## src/rtl/inv_shift_sequencer.sv

```systemverilog
// Burst scheduler in front of the byte-serial inverse-ShiftRows datapath: buffers up to
// two blocks, issues unbroken 16-byte bursts and frames the returned bytes.
// Defining INV_SEQ_STATS_EN adds the blk_count completed-block counter port.

module inv_shift_sequencer #(
    parameter int DP_LATENCY = 12,
    parameter int GAP_CYCLES = 0
) (
    input  logic        clock,
    input  logic        reset,
    input  logic [7:0]  in_byte,
    input  logic        in_valid,
    output logic        in_ready,
    output logic [7:0]  dp_byte,
    output logic        dp_start,
    input  logic [7:0]  dp_out,
    output logic [7:0]  out_byte,
    output logic        out_valid,
    output logic        out_first,
    output logic        out_last,
    output logic        busy
`ifdef INV_SEQ_STATS_EN
    ,
    output logic [15:0] blk_count
`endif
);

    localparam int         FIFO_DEPTH  = 32;
    localparam logic [5:0] FIFO_FULL   = 6'd32;
    localparam logic [5:0] BLOCK_BYTES = 6'd16;
    localparam logic [3:0] LAST_IDX    = 4'd15;
    localparam logic       GAP_EN      = (GAP_CYCLES > 0);
    localparam logic [3:0] GAP_LAST    = GAP_EN ? 4'(GAP_CYCLES - 1) : 4'd0;

    typedef enum logic [1:0] {
        ST_IDLE  = 2'd0,
        ST_BURST = 2'd1,
        ST_GAP   = 2'd2
    } state_t;

    state_t            state_r;
    state_t            state_next_s;
    logic [3:0]        idx_r;
    logic [3:0]        idx_next_s;
    logic [3:0]        gap_r;
    logic [3:0]        gap_next_s;

    logic [7:0]        fifo_mem_r [FIFO_DEPTH];
    logic [4:0]        wr_ptr_r;
    logic [4:0]        rd_ptr_r;
    logic [5:0]        count_r;
    logic [5:0]        count_next_s;
    logic              push_s;
    logic              pop_s;
    logic              blk_ready_s;
    logic [7:0]        head_s;

    logic [DP_LATENCY:0] mk_valid_r;
    logic [DP_LATENCY:0] mk_first_r;
    logic [DP_LATENCY:0] mk_last_r;
    logic [DP_LATENCY:0] mk_valid_next_s;
    logic [DP_LATENCY:0] mk_first_next_s;
    logic [DP_LATENCY:0] mk_last_next_s;

    logic [7:0]        dp_byte_r;
    logic              dp_start_r;
    logic [7:0]        out_byte_r;
    logic              out_valid_r;
    logic              out_first_r;
    logic              out_last_r;
    logic              busy_r;
    logic              busy_next_s;

    // in_ready is held low during reset and otherwise reflects the pre-edge occupancy
    assign in_ready     = ~reset & (count_r < FIFO_FULL);
    assign push_s       = in_valid & in_ready;
    assign pop_s        = (state_r == ST_BURST);
    assign head_s       = fifo_mem_r[rd_ptr_r];
    assign count_next_s = count_r + {5'd0, push_s} - {5'd0, pop_s};
    assign blk_ready_s  = (count_next_s >= BLOCK_BYTES);

    assign mk_valid_next_s = {mk_valid_r[DP_LATENCY-1:0], pop_s};
    assign mk_first_next_s = {mk_first_r[DP_LATENCY-1:0], pop_s & (idx_r == 4'd0)};
    assign mk_last_next_s  = {mk_last_r[DP_LATENCY-1:0],  pop_s & (idx_r == LAST_IDX)};

    assign busy_next_s = (count_next_s != 6'd0) | (state_next_s != ST_IDLE) |
                         (|mk_valid_next_s) | mk_valid_r[DP_LATENCY];

    // FIFO storage: data array needs no reset, pointers define what is valid
    always_ff @(posedge clock) begin
        if (push_s) begin
            fifo_mem_r[wr_ptr_r] <= in_byte;
        end
    end

    // FIFO pointers and occupancy
    always_ff @(posedge clock or posedge reset) begin
        if (reset) begin
            wr_ptr_r <= 5'd0;
            rd_ptr_r <= 5'd0;
            count_r  <= 6'd0;
        end else begin
            if (push_s) begin
                wr_ptr_r <= wr_ptr_r + 5'd1;
            end
            if (pop_s) begin
                rd_ptr_r <= rd_ptr_r + 5'd1;
            end
            count_r <= count_next_s;
        end
    end

    // Scheduler state, burst byte index and gap counter
    always_ff @(posedge clock or posedge reset) begin
        if (reset) begin
            state_r <= ST_IDLE;
            idx_r   <= 4'd0;
            gap_r   <= 4'd0;
        end else begin
            state_r <= state_next_s;
            idx_r   <= idx_next_s;
            gap_r   <= gap_next_s;
        end
    end

    // Next-state: a burst is only launched once a whole block is buffered
    always_comb begin
        state_next_s = state_r;
        idx_next_s   = idx_r;
        gap_next_s   = gap_r;
        case (state_r)
            ST_IDLE: begin
                if (count_r >= BLOCK_BYTES) begin
                    state_next_s = ST_BURST;
                    idx_next_s   = 4'd0;
                end else begin
                    state_next_s = ST_IDLE;
                end
            end
            ST_BURST: begin
                if (idx_r == LAST_IDX) begin
                    idx_next_s = 4'd0;
                    if (GAP_EN) begin
                        state_next_s = ST_GAP;
                        gap_next_s   = 4'd0;
                    end else if (blk_ready_s) begin
                        state_next_s = ST_BURST;
                    end else begin
                        state_next_s = ST_IDLE;
                    end
                end else begin
                    idx_next_s = idx_r + 4'd1;
                end
            end
            ST_GAP: begin
                if (gap_r == GAP_LAST) begin
                    gap_next_s = 4'd0;
                    idx_next_s = 4'd0;
                    if (blk_ready_s) begin
                        state_next_s = ST_BURST;
                    end else begin
                        state_next_s = ST_IDLE;
                    end
                end else begin
                    gap_next_s = gap_r + 4'd1;
                end
            end
            default: begin
                state_next_s = ST_IDLE;
                idx_next_s   = 4'd0;
                gap_next_s   = 4'd0;
            end
        endcase
    end

    // Datapath feed: head byte on pop cycles, zero otherwise
    always_ff @(posedge clock or posedge reset) begin
        if (reset) begin
            dp_byte_r  <= 8'd0;
            dp_start_r <= 1'b0;
        end else begin
            dp_byte_r  <= pop_s ? head_s : 8'd0;
            dp_start_r <= pop_s & (idx_r == 4'd0);
        end
    end

    // Marker pipeline shadows the datapath latency so framing lines up with out_byte
    always_ff @(posedge clock or posedge reset) begin
        if (reset) begin
            mk_valid_r <= '0;
            mk_first_r <= '0;
            mk_last_r  <= '0;
        end else begin
            mk_valid_r <= mk_valid_next_s;
            mk_first_r <= mk_first_next_s;
            mk_last_r  <= mk_last_next_s;
        end
    end

    // Output framing and activity flag
    always_ff @(posedge clock or posedge reset) begin
        if (reset) begin
            out_byte_r  <= 8'd0;
            out_valid_r <= 1'b0;
            out_first_r <= 1'b0;
            out_last_r  <= 1'b0;
            busy_r      <= 1'b0;
        end else begin
            out_byte_r  <= dp_out;
            out_valid_r <= mk_valid_r[DP_LATENCY];
            out_first_r <= mk_first_r[DP_LATENCY];
            out_last_r  <= mk_last_r[DP_LATENCY];
            busy_r      <= busy_next_s;
        end
    end

`ifdef INV_SEQ_STATS_EN
    logic [15:0] blk_count_r;

    // Completed-block counter steps together with out_last and wraps naturally
    always_ff @(posedge clock or posedge reset) begin
        if (reset) begin
            blk_count_r <= 16'd0;
        end else if (mk_last_r[DP_LATENCY]) begin
            blk_count_r <= blk_count_r + 16'd1;
        end else begin
            blk_count_r <= blk_count_r;
        end
    end

    assign blk_count = blk_count_r;
`endif

    assign dp_byte   = dp_byte_r;
    assign dp_start  = dp_start_r;
    assign out_byte  = out_byte_r;
    assign out_valid = out_valid_r;
    assign out_first = out_first_r;
    assign out_last  = out_last_r;
    assign busy      = busy_r;

endmodule
```

## config.mk

```make
export PLATFORM = ihp-sg13g2
export DESIGN_NAME = inv_shift_sequencer
export DESIGN_NICKNAME = d
export VERILOG_FILES = /design/src/rtl/inv_shift_sequencer.sv
export SDC_FILE = /design/constraint.sdc
export NUM_CORES = 1
export LEC_CHECK = 0
export BUFFER_PORTS_ARGS = -buffer_cell sg13g2_buf_2
export CORE_ASPECT_RATIO = 2
export CORE_MARGIN = 25
export CORE_UTILIZATION = 45
export DETAILED_ROUTE_END_ITERATION = 6
export PLACE_DENSITY_LB_ADDON = 0.12
export SYNTH_ARGS = -nofsm -noshare
export SYNTH_HDL_FRONTEND = slang
export SYNTH_SLANG_ARGS = --single-unit
```

## constraint.sdc

```tcl
create_clock -name clock -period 1.9 [get_ports clock]
set_input_delay 0 -clock clock [delete_from_list [all_inputs] [get_ports clock]]
set_output_delay 0 -clock clock [all_outputs]
set_load 0.1 [all_outputs]
```

* Yosys cells after proc, flatten, opt, wreduce, memory -nomap -nowiden
Memories as Yosys holds them, arrays and structs flattened.
Index checks and enable logic that the tools add are counted.
** Cells by class
- Add/subtract/negate cells :: 6
- Multiply operators :: 0
- Div/mod/pow operators :: 0
- Order comparisons :: 3
- Equal/unequal tests :: 5
- Shift operators :: 0
- Multiplexer cells :: 14
- Bitwise gates (word level) :: 8
- Reduce and logical (&&, ||, !) cells :: 8
** Operators with widths (count)
- $mux 4 :: 4
- $reduce_or 13->1 :: 1
- $ge 6x5->1 const B :: 2
- $pmux 4 s3 :: 1
- $add 5x1->5 const B :: 2
- $add 4x1->4 const B :: 2
- $logic_not 4->1 :: 2
- $mux 8 :: 1
- $pmux 4 s2 :: 1
- $add 6x1->6 :: 1
- $lt 6x6->1 const B :: 1
- $pmux 2 s3 :: 1
- $reduce_bool 6->1 :: 1
- $sub 6x1->6 :: 1
- $and 1x1->1 :: 4
- $eq 4x4->1 const B :: 1
- $mux 1 :: 4
- $mux 2 :: 2
- $ne 2x2->1 const B :: 2
- $or 1x1->1 :: 3
- $eq 2x1->1 const B :: 1
- $eq 2x2->1 const B :: 1
- $logic_not 2->1 :: 1
- $reduce_and 2->1 :: 1
- 3 further kinds :: 3
** Word-level totals
- Bits in registers :: 86
- Bits in latches :: 0
- Memory bits (writable) :: 256
- Memory bits (read-only) :: 0
- Input port bits :: 19
- Output and inout port bits :: 22
- Logic and storage cells :: 61
- Memories kept :: 1
** Memory list
- fifo_mem_r :: depth 32, bits a word 8, rd ports 1, clocked after Yosys merged registers in 0, wr ports 1, RTL line 48 : logic [7:0] fifo_mem_r [FIFO_DEPTH];

* Logic depth before layout (Yosys ltp)
Gate-level depths: netlist of the first run.
- Word-level depth :: 13
- Depth in mapped cells :: 10

* Worst setup path after synthesis of the first run
No wires, ideal clock.
- Path type :: register to register
- Start point :: register count_r[5]
- End point :: memory fifo_mem_r[29][0]
- Setup time :: 0.122 ns
- Data arrival time :: 1.481 ns
- Required time :: 1.778 ns
- Path slack :: 0.297 ns
- Cell stages (with the launch flop) :: 11
- Path buffers :: 4
- Period minus slack after synthesis :: 1.603 ns
- Cell sequence :: dfrbpq_1 > buf_8 > nor2_2 > and2_1 > buf_8 > nand2_2 > or2_1 > buf_2 > nor2_2 > buf_8 > mux2_1
** Between the ends
- Word-level cells in the longest chain between the ends :: 5
** Ends and longest elaborated chain
- start: declaration :: RTL line 51 : logic [5:0] count_r;
- start signal: assignment :: RTL line 109 : count_r <= count_next_s;
- $lt 6x6->1 :: RTL line 75 : assign in_ready = ~reset & (count_r < FIFO_FULL);
- $and 1x1->1 :: RTL line 75
- named net in_ready :: RTL line 13 : output logic in_ready,
- $and 1x1->1 :: RTL line 76 : assign push_s = in_valid & in_ready;
- $mux 1 :: RTL line 91 : if (push_s) begin
- $mux 1 (not written as such) :: RTL line 92 : fifo_mem_r[wr_ptr_r] <= in_byte;
- end: declaration :: RTL line 48
The timed path passes the listed nets, and every way through them passes these cells.

* Worst setup path after layout of the first run
- Start point :: register count_r[5]
- End point :: memory fifo_mem_r[3][6]
** Between the ends
- Word-level cells in the longest chain between the ends :: 5
** Ends and longest elaborated chain (RTL line)
- $lt 6x6->1 :: 75
- $and 1x1->1 :: 75
- $and 1x1->1 :: 76
- $mux 1 :: 91
- $mux 1 (not written as such) :: 92
Every way passes these cells.

==> results of run 1 <==
final cells by class:
class,count,area share (%)
flip-flops and latches,341,51.4
repair buffers,178,4.90
tie cells,256,5.72
clock buffers,58,8.03
multi-input cells,587,29.8
inverters,11,0.190
critical path: cells and delay by family, from the launching register on:
| family | cells | cell delay (ps) |
|---|---|---|
| and+or+nand+nor | 4 | 720 |
| muxes | 1 | 230 |
| buffers and inverters | 1 | 300 |
| DFF | 1 | 220 |
placed cells by master (no fill, tap or decap), types with 27 or more instances in the layout:
cell      netlist  final
dfrbpq_1      341    341
buf_1          49    100
o21ai_1        35     35
mux4_1         55     55
buf_2          33     58
mux2_1        294    294
buf_16          0     57
nand2_1        29     29
nor2_1         27     27
tiehi           1    256
worst max-delay path by stage:
stage	slack [ps]	end
floorplan	220	busy
global placement	350	fifo_mem_r[3][6]
detailed placement	320	fifo_mem_r[19][2]
CTS	310	fifo_mem_r[19][2]
global route	180	fifo_mem_r[19][2]
finish	320	fifo_mem_r[3][6]
flip-flops by register name (all words and copies together) (netlist names):
signal	flops
mk_last_r	13
busy	1
mk_valid_r	13
out_first	1
idx_r	4
rd_ptr_r	5
wr_ptr_r	5
fifo_mem_r	256
count_r	6
mk_first_r	13
dp_byte	8
out_valid	1
out_byte	8
gap_r	4
state_r	2
out_last	1
per-layer routing:
metal,share of wire [%],up-vias,global-route usage [%]
Metal5,0,-,0
Metal2,56,3987,19.7
Metal4,4.6,0,0
Metal3,39,112,9.61
Metal1,-,4553,-
per-stage QoR:
| step | area (sq um) | cells | total power [mW] | utilization (%) | hold slack (ps) |
|---|---|---|---|---|---|
| final | 32500 | 1431 | 24.7 | 53.6 | 28.3 |
| after global routing | 32500 | 1431 | 25.6 | 53.6 | 0.718 |
| after CTS | 32500 | 1431 | 24.9 | 53.6 | 1.77 |
| after detailed placement | 29600 | 1356 | 18.3 | 48.9 | 92.9 |
| after global placement | 29600 | 1356 | 18.2 | 48.9 | 92.0 |
| after floorplan | 29400 | 1303 | 16.9 | - | 32.2 |
cells by family (layout without fill, tap and decap cells):
logic type / count (synthesis) / in the layout / share of synthesized area [%]
flip-flops: 341 / 341 / 60.6
multiplexers: 349 / 349 / 27.0
AND/OR/NAND/NOR: 160 / 160 / 5.18
other: 1 / 256 / 0.0263
XOR/XNOR: 18 / 18 / 0.949
AO/OA/AOI/OAI: 60 / 60 / 2.02
buffers and inverters: 119 / 247 / 4.20
report_power, final:
group	switching, mW	internal (mW)
registers	0.702	12.2
clock network	2.17	4.40
logic	2.36	2.89
total	5.23	19.5
==> metrics.txt, run 1 <==
# TYPE chip_impl_metric gauge
chip_impl_info{name="run_status",value="complete, no violations"} 1
chip_impl_metric{name="grt_pass1_vias",unit=""} 9416
chip_impl_metric{name="final-setup-viol-count",unit=""} 0
chip_impl_metric{name="detail_route.drc_violations",unit=""} 0
chip_impl_info{name="cp_cell_instances",value="nor2_2 > and2_1 > nand3_1 > nor2b_1 > buf_1 > mux2_1"} 1
chip_impl_metric{name="final.setup.tns",unit="ps"} 0
chip_impl_metric{name="std_cell_rows",unit=""} 92
chip_impl_metric{name="detail_route.wirelength",unit="microns"} 47600
chip_impl_metric{name="maximum_number_of_pins_on_one_net_before_global_route_repair",unit=""} 9
chip_impl_info{name="synthTopCellsByCount",value="dfrbpq_1, mux2_1, mux4_1, buf_1, o21ai_1"} 1
chip_impl_metric{name="antenna_cells_inserted",unit=""} 0
chip_impl_metric{name="final_antenna_net_count",unit=""} 0
chip_impl_metric{name="route.layer.metal2.wl",unit="microns"} 26800
chip_impl_info{name="min_from",value="in_byte[5]"} 1
chip_impl_metric{name="post_synth.cell_area_avg",unit="sq um"} 26.3
chip_impl_metric{name="num_tapcells",unit=""} 0
chip_impl_metric{name="worst_r2r_path_depth",unit=""} 6
chip_impl_metric{name="cts-root-to-sink-buffers",unit=""} 3
chip_impl_metric{name="slew_viol_final",unit=""} 0
chip_impl_metric{name="timing.final.crit_share",unit="%"} 83.3
chip_impl_metric{name="number_of_antenna_violations_at_the_first_check_in_global_routing",unit=""} 0
chip_impl_metric{name="num-fill-cells",unit=""} 3090
chip_impl_info{name="worst_path_max_delay_cell",value="buf_1"} 1
chip_impl_metric{name="grt_use_total",unit="%"} 7.06
chip_impl_metric{name="critical_path.max_stage_delay",unit="ps"} 300
chip_impl_metric{name="post-synth-top-area-fraction",unit="%"} 60.6
chip_impl_metric{name="synth.cell_area",unit="sq um"} 27500
chip_impl_metric{name="ys_seq_area_share",unit="%"} 60.6
chip_impl_metric{name="slew_headroom",unit="%"} 86.0
chip_impl_metric{name="crit_path_max_fanout",unit=""} 8
chip_impl_metric{name="detailedPlacementHpwl",unit="microns"} 35700
chip_impl_metric{name="layout_setup_ws",unit="ps"} 317
chip_impl_metric{name="postSynthRegisterBits",unit=""} 341
chip_impl_metric{name="detail_route.wl_per_cell",unit="microns"} 33.2
chip_impl_metric{name="finalHoldViolations",unit=""} 0
chip_impl_metric{name="chipWidth",unit="microns"} 225
chip_impl_metric{name="route.vias.total",unit=""} 8652
chip_impl_metric{name="cts.sinks",unit=""} 341
chip_impl_info{name="worst_setup_path_start_kind",value="flip-flop"} 1
chip_impl_info{name="yosysMostFrequentCell",value="dfrbpq_1"} 1
chip_impl_metric{name="finalWeightedCongestion",unit=""} 0.507
chip_impl_metric{name="yosysWarnings",unit=""} 1
chip_impl_metric{name="die_y",unit="microns"} 400
chip_impl_info{name="clock-root-buffer",value="buf_16"} 1
chip_impl_metric{name="timing.clock.skew",unit="ps"} 8.73
chip_impl_metric{name="fmaxAchievable",unit="MHz"} 632
chip_impl_metric{name="max_cap_violations",unit=""} 0
chip_impl_info{name="endpoint_of_the_lowest_slack_register_to_register_path",value="fifo_mem_r[3][6]"} 1
chip_impl_metric{name="dr_iter_0_viols",unit=""} 338
chip_impl_metric{name="wl_metal3",unit="microns"} 18500
chip_impl_metric{name="fp.coreArea",unit="sq um"} 60600
chip_impl_metric{name="start_util",unit="%"} 45.5
chip_impl_metric{name="postCtsSetupBuffers",unit=""} 0
chip_impl_metric{name="netlist-cell-type-count",unit=""} 35
chip_impl_info{name="ys_dominant_reg_cell",value="dfrbpq_1"} 1
chip_impl_info{name="critical_path.endpoint_type",value="flip-flop"} 1
chip_impl_metric{name="cts.reportedPaths.clkPinSlew",unit="ps"} 20
chip_impl_metric{name="ir_worst_vdd",unit="uV"} 7940
chip_impl_metric{name="netlist_instances",unit=""} 1048
chip_impl_metric{name="total_leakage_power",unit="nW"} 1980
chip_impl_metric{name="hold_path_depth",unit=""} 2
chip_impl_metric{name="cp.required",unit="ps"} 2050
chip_impl_metric{name="h-tree-depth",unit=""} 3
chip_impl_info{name="grt_setup_unrepaired",value="no"} 1
chip_impl_info{name="worst_hold_end",value="fifo_mem_r[17][5]"} 1
chip_impl_metric{name="detail_route.vias_per_cell",unit=""} 6.05
chip_impl_info{name="launch_point_of_the_worst_reg_to_reg_path",value="count_r[5]"} 1
chip_impl_metric{name="power_per_cell_area",unit="nW/um^2"} 760
chip_impl_metric{name="pre_cts_slack",unit="ps"} 323
chip_impl_info{name="worst_setup_path_startpoint",value="count_r[5]"} 1
chip_impl_metric{name="grt.overflow.total",unit=""} 0
chip_impl_metric{name="post_route_cells_drive_above_1_share",unit="%"} 9.22
chip_impl_metric{name="grt_pass1_wl",unit="microns"} 71600
chip_impl_metric{name="clk-insertion-delay-late",unit="ps"} 280
chip_impl_metric{name="fin_crit",unit="ps"} 1580
chip_impl_info{name="synth_area_leader_cell",value="dfrbpq_1"} 1
chip_impl_metric{name="area_delta_synth_final",unit="%"} 18.0
chip_impl_metric{name="cts_hold_buffers",unit=""} 17
chip_impl_metric{name="critical_path_arrival",unit="ps"} 1740
chip_impl_metric{name="total_die_area",unit="sq um"} 90000
chip_impl_metric{name="timing.reg2reg.setup_slack",unit="ps"} 320
chip_impl_metric{name="max_slew.worst_pin.slew",unit="ps"} 350
chip_impl_info{name="cts_tree",value="done"} 1
chip_impl_metric{name="wl_metal4",unit="microns"} 2200
chip_impl_info{name="holdCritPathClass",value="input pin to flip-flop"} 1
chip_impl_metric{name="drt_pass1_iterations",unit=""} 4
chip_impl_info{name="post_synth_main_area_contributors",value="dfrbpq_1, mux2_1, mux4_1"} 1
chip_impl_metric{name="pin_count",unit=""} 41
chip_impl_metric{name="multiInputGateArea",unit="sq um"} 9670
chip_impl_metric{name="io_buffer_count",unit=""} 40
chip_impl_metric{name="nNetsFinal",unit=""} 1446
chip_impl_metric{name="cts-buffers-inserted",unit=""} 52
chip_impl_metric{name="pins_over_their_fanout_limit",unit=""} 0
chip_impl_info{name="crit_type",value="flip-flop to flip-flop"} 1
chip_impl_metric{name="regArea",unit="sq um"} 16700
chip_impl_metric{name="number_of_gates_given_a_new_drive_strength_after_cts",unit=""} 0
Power figures use the tool's default switching activity.
==> run 2: changes to the inputs <==
--- a/config.mk
+++ b/config.mk
@@ -5,6 +5,7 @@
 export SDC_FILE = /design/constraint.sdc
 export NUM_CORES = 1
 export LEC_CHECK = 0
+export ABC_AREA = 1
 export BUFFER_PORTS_ARGS = -buffer_cell sg13g2_buf_2
 export CORE_ASPECT_RATIO = 2
 export CORE_MARGIN = 25
==> constraint.sdc (replaced) <==
create_clock -name clock -period 1.49 [get_ports clock]
set_input_delay 0 -clock clock [delete_from_list [all_inputs] [get_ports clock]]
set_output_delay 0 -clock clock [all_outputs]
set_load 0.1 [all_outputs]
==> run 2 against run 1 <==
Compared with the run above:
- critical path type unchanged
- clock power grew 28%
- register-to-register slack lost 210 ps
- final area grew 3.3%
- highest routed layer is now Metal5
- largest power group unchanged
==> metrics.txt, run 2 <==
# TYPE chip_impl_metric gauge
chip_impl_info{name="run_status",value="complete, no violations"} 1
chip_impl_metric{name="grt_pass1_wl",unit="microns"} 91200
chip_impl_metric{name="power_per_cell_area",unit="nW/um^2"} 973
chip_impl_metric{name="io_buffer_count",unit=""} 40
chip_impl_metric{name="cts.sinks",unit=""} 341
chip_impl_metric{name="netlist_instances",unit=""} 1572
chip_impl_metric{name="max_slew.worst_pin.slew",unit="ps"} 347
chip_impl_info{name="worst_setup_path_start_kind",value="flip-flop"} 1
chip_impl_metric{name="detail_route.wl_per_cell",unit="microns"} 30.1
chip_impl_metric{name="layout_setup_ws",unit="ps"} 108
chip_impl_metric{name="cts.reportedPaths.clkPinSlew",unit="ps"} 30
chip_impl_metric{name="number_of_antenna_violations_at_the_first_check_in_global_routing",unit=""} 0
chip_impl_metric{name="finalWeightedCongestion",unit=""} 0.517
chip_impl_metric{name="total_leakage_power",unit="nW"} 1880
chip_impl_info{name="clock-root-buffer",value="buf_16"} 1
chip_impl_info{name="cp_cell_instances",value="inv_2 > buf_4 > buf_2 > buf_2 > nand3_1 > nand3_1 > nand3_1 > a221oi_1"} 1
chip_impl_metric{name="drt_pass1_iterations",unit=""} 5
chip_impl_metric{name="die_y",unit="microns"} 400
chip_impl_info{name="ys_dominant_reg_cell",value="dfrbpq_1"} 1
chip_impl_info{name="holdCritPathClass",value="input pin to flip-flop"} 1
chip_impl_metric{name="fmaxAchievable",unit="MHz"} 723
chip_impl_metric{name="power.share.sequential",unit="%"} 51.0
chip_impl_metric{name="finish.cell_count_without_fillers",unit=""} 2047
chip_impl_info{name="largest-register",value="fifo_mem_r"} 1
chip_impl_metric{name="final-setup-viol-count",unit=""} 0
chip_impl_metric{name="grt_use_total",unit="%"} 9.05
chip_impl_metric{name="post-synth-top-area-fraction",unit="%"} 60.7
chip_impl_metric{name="critical_path.max_stage_delay",unit="ps"} 210
chip_impl_metric{name="timing.clock.skew",unit="ps"} 8.96
chip_impl_info{name="post_synth_main_area_contributors",value="dfrbpq_1, o21ai_1, nand2_1"} 1
chip_impl_metric{name="chipWidth",unit="microns"} 225
chip_impl_metric{name="detail_route.vias_per_cell",unit=""} 6.10
chip_impl_info{name="mostFrequentLayoutCell",value="dfrbpq_1"} 1
chip_impl_metric{name="switching_power",unit="mW"} 8.58
chip_impl_metric{name="postSynthRegisterBits",unit=""} 341
chip_impl_metric{name="area_delta_synth_final",unit="%"} 22.1
chip_impl_metric{name="grt.overflow.total",unit=""} 0
chip_impl_info{name="grt_setup_unrepaired",value="no"} 1
chip_impl_metric{name="pre_cts_slack",unit="ps"} -251
chip_impl_metric{name="ir_worst_vdd",unit="uV"} 17800
chip_impl_metric{name="fin_crit",unit="ps"} 1380
chip_impl_metric{name="largest_reg_flops",unit=""} 256
chip_impl_metric{name="detailedPlacementHpwl",unit="microns"} 47600
chip_impl_metric{name="pin_count",unit=""} 41
chip_impl_metric{name="cp.required",unit="ps"} 1620
chip_impl_info{name="critical_path.endpoint_type",value="flip-flop"} 1
chip_impl_metric{name="power.share.switching",unit="%"} 26.3
chip_impl_metric{name="cts-root-to-sink-buffers",unit=""} 3
chip_impl_metric{name="detail_route.drc_violations",unit=""} 0
chip_impl_metric{name="pwr-share-clk",unit="%"} 25.6
chip_impl_metric{name="post_route_cells_drive_above_1_share",unit="%"} 12.0
chip_impl_metric{name="total_die_area",unit="sq um"} 89800
chip_impl_metric{name="route.layer.metal2.wl",unit="microns"} 34800
chip_impl_metric{name="num_tapcells",unit=""} 0
chip_impl_metric{name="internal_power",unit="mW"} 24.1
chip_impl_metric{name="dr_iter_0_viols",unit=""} 949
chip_impl_metric{name="power.combinational.fraction",unit="%"} 23.4
chip_impl_metric{name="h-tree-depth",unit=""} 3
chip_impl_metric{name="fp.coreArea",unit="sq um"} 60600
chip_impl_info{name="layout_common_cells",value="dfrbpq_1, nand2_1, o21ai_1, tiehi, nand3_1"} 1
chip_impl_info{name="yosysMostFrequentCell",value="dfrbpq_1"} 1
chip_impl_metric{name="final_antenna_net_count",unit=""} 0
chip_impl_metric{name="route.vias.total",unit=""} 12500
chip_impl_metric{name="crit_path_max_fanout",unit=""} 7
chip_impl_metric{name="wl_metal3",unit="microns"} 22500
chip_impl_metric{name="std_cell_rows",unit=""} 92
chip_impl_metric{name="clk-insertion-delay-late",unit="ps"} 280
chip_impl_metric{name="netlist-cell-type-count",unit=""} 31
chip_impl_info{name="cts_tree",value="done"} 1
chip_impl_metric{name="numPlacedInstances",unit=""} 1977
chip_impl_info{name="synth_area_leader_cell",value="dfrbpq_1"} 1
chip_impl_metric{name="start_util",unit="%"} 45.4
chip_impl_info{name="synthTopCellsByCount",value="dfrbpq_1, nand2_1, o21ai_1, nand3_1, nand2b_1"} 1
chip_impl_info{name="critPathMostFrequentCell",value="nand3_1"} 1
chip_impl_metric{name="finalHoldWorstSlack",unit="ps"} 68.6
chip_impl_metric{name="antenna_cells_inserted",unit=""} 0
chip_impl_metric{name="maximum_number_of_pins_on_one_net_before_global_route_repair",unit=""} 9
chip_impl_metric{name="nNetsFinal",unit=""} 2062
chip_impl_metric{name="ys_seq_area_share",unit="%"} 60.7
chip_impl_metric{name="post_synth.cell_area_avg",unit="sq um"} 17.5
chip_impl_metric{name="synth.cell_area",unit="sq um"} 27500
chip_impl_metric{name="timing.final.crit_share",unit="%"} 92.8
chip_impl_info{name="crit_type",value="flip-flop to flip-flop"} 1
chip_impl_metric{name="wl_metal4",unit="microns"} 4260
chip_impl_metric{name="critical_path_arrival",unit="ps"} 1520
chip_impl_metric{name="yosysWarnings",unit=""} 1
chip_impl_metric{name="finalHoldViolations",unit=""} 0
chip_impl_metric{name="pins_over_their_fanout_limit",unit=""} 0
chip_impl_metric{name="slew_viol_final",unit=""} 0
chip_impl_metric{name="slew_headroom",unit="%"} 86.2
chip_impl_metric{name="detail_route.wirelength",unit="microns"} 61600
chip_impl_info{name="worst_path_max_delay_cell",value="dfrbpq_1"} 1
chip_impl_metric{name="max_cap_violations",unit=""} 0
chip_impl_metric{name="cts-buffers-inserted",unit=""} 52
chip_impl_metric{name="grt_pass1_vias",unit=""} 12200
==> run 2: changes by cell type in the layout (fill, tap and decap cells not counted), moves of 43 or more <==
| cell | delta |
|---|---|
| mux2_1 | -293 |
| nand3_1 | +152 |
| nand2_1 | +286 |
| nand2_2 | +43 |
| mux4_1 | -55 |
| buf_1 | +47 |
| nand2b_1 | +117 |
| o21ai_1 | +231 |
==> run 2: repair_timing <==
| item | 4_1_cts | 5_1_grt |
|---|---|---|
| pin swaps | 1 | 13 |
| hold buffers | 11 | 0 |
| endpoints found under the hold margin | 13 | 0 |
| resized for setup | 11 | 31 |
| setup endpoints to repair | 8 | 8 |
| setup buffers | 0 | 1 |
==> run 2: cell families after synthesis <==
group	synth area share, %
xor+xnor	0.739
flops	60.7
mux	0.0660
buf+inv	4.71
simple gates	21.6
compound gates	12.1
other cells	0.0264
==> run 2: per-stage QoR <==
step                      power, mW  instance area, sq um  setup TNS (ps)  utilization, %
after global placement         24.0                 30600            -243            50.5
final                          32.7                 33600               0            55.4
after CTS                      32.5                 33400               0            55.2
after detailed placement       24.1                 30600           -1690            50.5
after global routing           34.0                 33600               0            55.4
after floorplan                21.2                 29400               0               -
==> run 2: power groups by stage <==
| stage | sequential (mW) | combinational, mW | clock (mW) |
|---|---|---|---|
| global placement | 16.7 | 7.23 | 0 |
| floorplan | 16.7 | 4.52 | 0 |
| global route | 16.8 | 8.43 | 8.75 |
| finish | 16.7 | 7.65 | 8.38 |
| CTS | 16.7 | 7.43 | 8.44 |
| detailed placement | 16.7 | 7.33 | 0 |
==> run 2: critical path, delay by kind of cell (launching register included) <==
| kind | cells | cell delay (ps) |
|---|---|---|
| buf+inv | 4 | 490 |
| simple gates | 3 | 380 |
| compound gates | 1 | 170 |
| flops | 1 | 210 |
==> run 2: final timing paths <==
check	from	to	slack, ps	cells past startpoint
min in group asynchronous	reset	wr_ptr_r[1]	410	3
max in group asynchronous	reset	dp_byte[4]	600	5
max	rd_ptr_r[1]	dp_byte[0]	110	8
min	in_byte[7]	fifo_mem_r[31][7]	70	3
max reg2reg	rd_ptr_r[1]	dp_byte[0]	110	8
min reg2reg	mk_first_r[12]	out_first	190	0
==> run 2: cell type report <==
class | count | area, sq um
inverters | 41 | 283
flip-flops and latches | 341 | 16700
repair buffers | 273 | 2590
tie cells | 256 | 1860
multi-input cells | 1078 | 9530
fillers | 3330 | 27000
clock buffers | 58 | 2610
==> run 2: metal layers <==
| layer | vias to the layer above | share of wire, % | global-route usage [%] |
|---|---|---|---|
| Metal2 | 5826 | 56 | 25.4 |
| Metal4 | 2 | 6.9 | 0.929 |
| Metal1 | 6272 | - | - |
| Metal5 | - | 0.028 | 0 |
| Metal3 | 379 | 37 | 11.5 |
==> run 3: changes to the inputs <==
--- a/config.mk
+++ b/config.mk
@@ -7,11 +7,12 @@
 export LEC_CHECK = 0
 export ABC_AREA = 1
 export BUFFER_PORTS_ARGS = -buffer_cell sg13g2_buf_2
-export CORE_ASPECT_RATIO = 2
+export CORE_ASPECT_RATIO = 0.5
 export CORE_MARGIN = 25
 export CORE_UTILIZATION = 45
 export DETAILED_ROUTE_END_ITERATION = 6
 export PLACE_DENSITY_LB_ADDON = 0.12
+export SLEW_MARGIN = 20
 export SYNTH_ARGS = -nofsm -noshare
 export SYNTH_HDL_FRONTEND = slang
 export SYNTH_SLANG_ARGS = --single-unit
==> constraint.sdc (replaced) <==
create_clock -name clock -period 1.49 [get_ports clock]
set_input_delay 0 -clock clock [delete_from_list [all_inputs] [get_ports clock]]
set_output_delay 0 -clock clock [all_outputs]
set_load 0.01 [all_outputs]
==> run 3 against run 2 <==
Compared with the run above:
- combinational power fell by 7.2%
- worst hold slack got worse by 23 ps
- critical path depth up 3
- clock skew is essentially flat
- sequential cell count unchanged
- routed wire length is 8.5% lower
- non-clock buffer count is 1 lower
- clock power barely moved
- register-to-register slack got worse by 30 ps
==> metrics.txt, run 3 (synthesized netlist as in run 2, its figures left out) <==
# TYPE chip_impl_metric gauge
chip_impl_metric{name="detail_route.wirelength",unit="microns"} 56400
chip_impl_metric{name="multiInputGateArea",unit="sq um"} 9510
chip_impl_info{name="clock-root-buffer",value="buf_16"} 1
chip_impl_metric{name="pins_over_their_fanout_limit",unit=""} 0
chip_impl_info{name="holdCritPathClass",value="input pin to flip-flop"} 1
chip_impl_metric{name="regArea",unit="sq um"} 16700
chip_impl_metric{name="pin_count",unit=""} 41
chip_impl_metric{name="route.vias.total",unit=""} 12000
chip_impl_info{name="layout_common_cells",value="dfrbpq_1, nand2_1, o21ai_1, tiehi, nand3_1"} 1
chip_impl_metric{name="gr-usage-metal4",unit="%"} 0.0606
chip_impl_metric{name="grt.metal3_usage",unit="%"} 14.7
chip_impl_metric{name="fin_crit",unit="ps"} 1410
chip_impl_metric{name="final_antenna_net_count",unit=""} 0
chip_impl_metric{name="chipWidth",unit="microns"} 400
chip_impl_metric{name="maximum_number_of_pins_on_one_net_before_global_route_repair",unit=""} 9
chip_impl_metric{name="antenna_cells_inserted",unit=""} 0
chip_impl_metric{name="timing.final.crit_share",unit="%"} 94.8
chip_impl_metric{name="fp.coreArea",unit="sq um"} 59400
chip_impl_info{name="run_status",value="complete, no violations"} 1
chip_impl_metric{name="placed_area",unit="sq um"} 30600
chip_impl_info{name="grt_setup_unrepaired",value="yes"} 1
chip_impl_metric{name="grt_pass1_wl",unit="microns"} 85900
chip_impl_metric{name="slew_headroom",unit="%"} 87.3
chip_impl_metric{name="cts.reportedPaths.clkPinSlew",unit="ps"} 30
chip_impl_metric{name="max_cap_violations",unit=""} 0
chip_impl_metric{name="timing.clock.skew",unit="ps"} 8.64
chip_impl_metric{name="num-fill-cells",unit=""} 3162
chip_impl_metric{name="std_cell_rows",unit=""} 45
chip_impl_metric{name="detailedPlacementHpwl",unit="microns"} 42700
chip_impl_metric{name="cts-buffers-inserted",unit=""} 52
chip_impl_metric{name="final.setup.tns",unit="ps"} 0
chip_impl_metric{name="cts-root-to-sink-buffers",unit=""} 3
chip_impl_metric{name="max_slew.worst_pin.slew",unit="ps"} 318
chip_impl_metric{name="finalHoldViolations",unit=""} 0
chip_impl_metric{name="finalHoldWorstSlack",unit="ps"} 46.1
chip_impl_info{name="mostFrequentLayoutCell",value="dfrbpq_1"} 1
chip_impl_metric{name="num_tapcells",unit=""} 0
chip_impl_info{name="grt_max_usage_layer",value="Metal2"} 1
chip_impl_metric{name="power_per_cell_area",unit="nW/um^2"} 956
chip_impl_metric{name="clk-insertion-delay-late",unit="ps"} 280
chip_impl_metric{name="post_route_cells_drive_above_1_share",unit="%"} 11.3
chip_impl_metric{name="total_leakage_power",unit="nW"} 1820
chip_impl_metric{name="final-setup-viol-count",unit=""} 0
chip_impl_metric{name="start_util",unit="%"} 46.3
chip_impl_metric{name="layout_setup_ws",unit="ps"} 77.7
chip_impl_metric{name="crit_path_max_fanout",unit=""} 8
chip_impl_metric{name="detail_route.drc_violations",unit=""} 0
chip_impl_metric{name="timing.reg2reg.setup_slack",unit="ps"} 80
chip_impl_metric{name="drt_pass1_iterations",unit=""} 5
chip_impl_metric{name="largest_reg_flops",unit=""} 256
chip_impl_metric{name="final_area",unit="sq um"} 33600
chip_impl_metric{name="number_of_antenna_violations_at_the_first_check_in_global_routing",unit=""} 0
chip_impl_metric{name="grt_use_total",unit="%"} 8.07
chip_impl_metric{name="grt_pass1_vias",unit=""} 12300
chip_impl_info{name="crit_type",value="flip-flop to flip-flop"} 1
chip_impl_metric{name="dr_iter_0_viols",unit=""} 539
chip_impl_metric{name="cts.sinks",unit=""} 341
chip_impl_info{name="cts_tree",value="done"} 1
chip_impl_metric{name="finalWeightedCongestion",unit=""} 0.496
chip_impl_metric{name="slew_viol_final",unit=""} 0
chip_impl_metric{name="gr-usage-metal2",unit="%"} 17.8
chip_impl_metric{name="detail_route.vias_per_cell",unit=""} 5.85
chip_impl_metric{name="io_buffer_count",unit=""} 40
chip_impl_metric{name="critical_path_arrival",unit="ps"} 1560
chip_impl_info{name="critical_path.endpoint_type",value="flip-flop"} 1
chip_impl_metric{name="ir_worst_vdd",unit="uV"} 54200
chip_impl_metric{name="detail_route.wl_per_cell",unit="microns"} 27.6
chip_impl_metric{name="area_delta_synth_final",unit="%"} 22.0
chip_impl_metric{name="nNetsFinal",unit=""} 2061
chip_impl_metric{name="grt.overflow.total",unit=""} 0
chip_impl_info{name="worst_setup_path_start_kind",value="flip-flop"} 1
chip_impl_metric{name="total_die_area",unit="sq um"} 89800
chip_impl_metric{name="die_y",unit="microns"} 225
chip_impl_metric{name="pre_cts_slack",unit="ps"} 19.9
chip_impl_metric{name="cp.required",unit="ps"} 1640
chip_impl_metric{name="h-tree-depth",unit=""} 3
chip_impl_metric{name="fmaxAchievable",unit="MHz"} 708
chip_impl_info{name="largest-register",value="fifo_mem_r"} 1
chip_impl_metric{name="final_core_util",unit="%"} 56.5
==> run 3: changes by cell type in the layout (fill, tap and decap cells not counted), moves of 2 or more <==
cell,before,now
dfrbpq_1,339,341
a21oi_2,4,0
a21oi_1,51,55
inv_4,2,0
dfrbpq_2,2,0
buf_2,83,76
buf_1,147,153
==> run 3: routing by layer <==
layer	vias to the layer above	wire, microns
Metal3	215	28000
Metal1	6247	-
Metal4	0	973
Metal5	-	0
Metal2	5505	27500
==> run 3: final cells by class <==
| class | count | share of cell area (%) |
|---|---|---|
| tie cells | 256 | 5.54 |
| repair buffers | 272 | 7.73 |
| multi-input cells | 1078 | 28.4 |
| clock buffers | 58 | 7.78 |
| flip-flops and latches | 341 | 49.8 |
| inverters | 41 | 0.817 |
==> run 3: repair_timing <==
item / CTS / global route
setup buffers: 0 / 6
setup endpoints to repair: 2 / 73
endpoints found under the hold margin: 13 / 0
pin swaps: 1 / 5
gates resized for setup: 1 / 25
hold buffers: 11 / 0
==> run 3: through the flow <==
step,std cells,power (mW)
4_1_cts,2040,32.0
2_1_floorplan,1827,20.8
3_5_place_dp,1971,23.5
5_1_grt,2046,33.4
3_3_place_gp,1971,23.4
6_report,2046,32.1
==> run 3: final timing paths <==
kind | startpoint | endpoint | cells after the start
min in group asynchronous | reset | idx_r[2] | 3
worst min-delay path | in_byte[3] | fifo_mem_r[21][3] | 3
worst max-delay path | rd_ptr_r[0] | dp_byte[4] | 11
max in group asynchronous | reset | mk_valid_r[3] | 5
worst max register to register | rd_ptr_r[0] | dp_byte[4] | 11
worst min register to register | mk_last_r[12] | out_last | 0
==> run 3: report_power, final <==
part	internal (mW)	switching (mW)
Sequential	15.7	0.893
Combinational	2.87	4.23
Clock	5.61	2.79
==> run 3: worst max-delay path, cell delays in order (launching register included) <==
cell      delay [ps]
dfrbpq_1         210
inv_1            130
buf_4            150
buf_8             90
buf_1            110
nand2b_1          90
nand3_1           50
nand3_1          180
nand3_1           90
a21oi_1           70
nor2_1            70
nor2_1            40
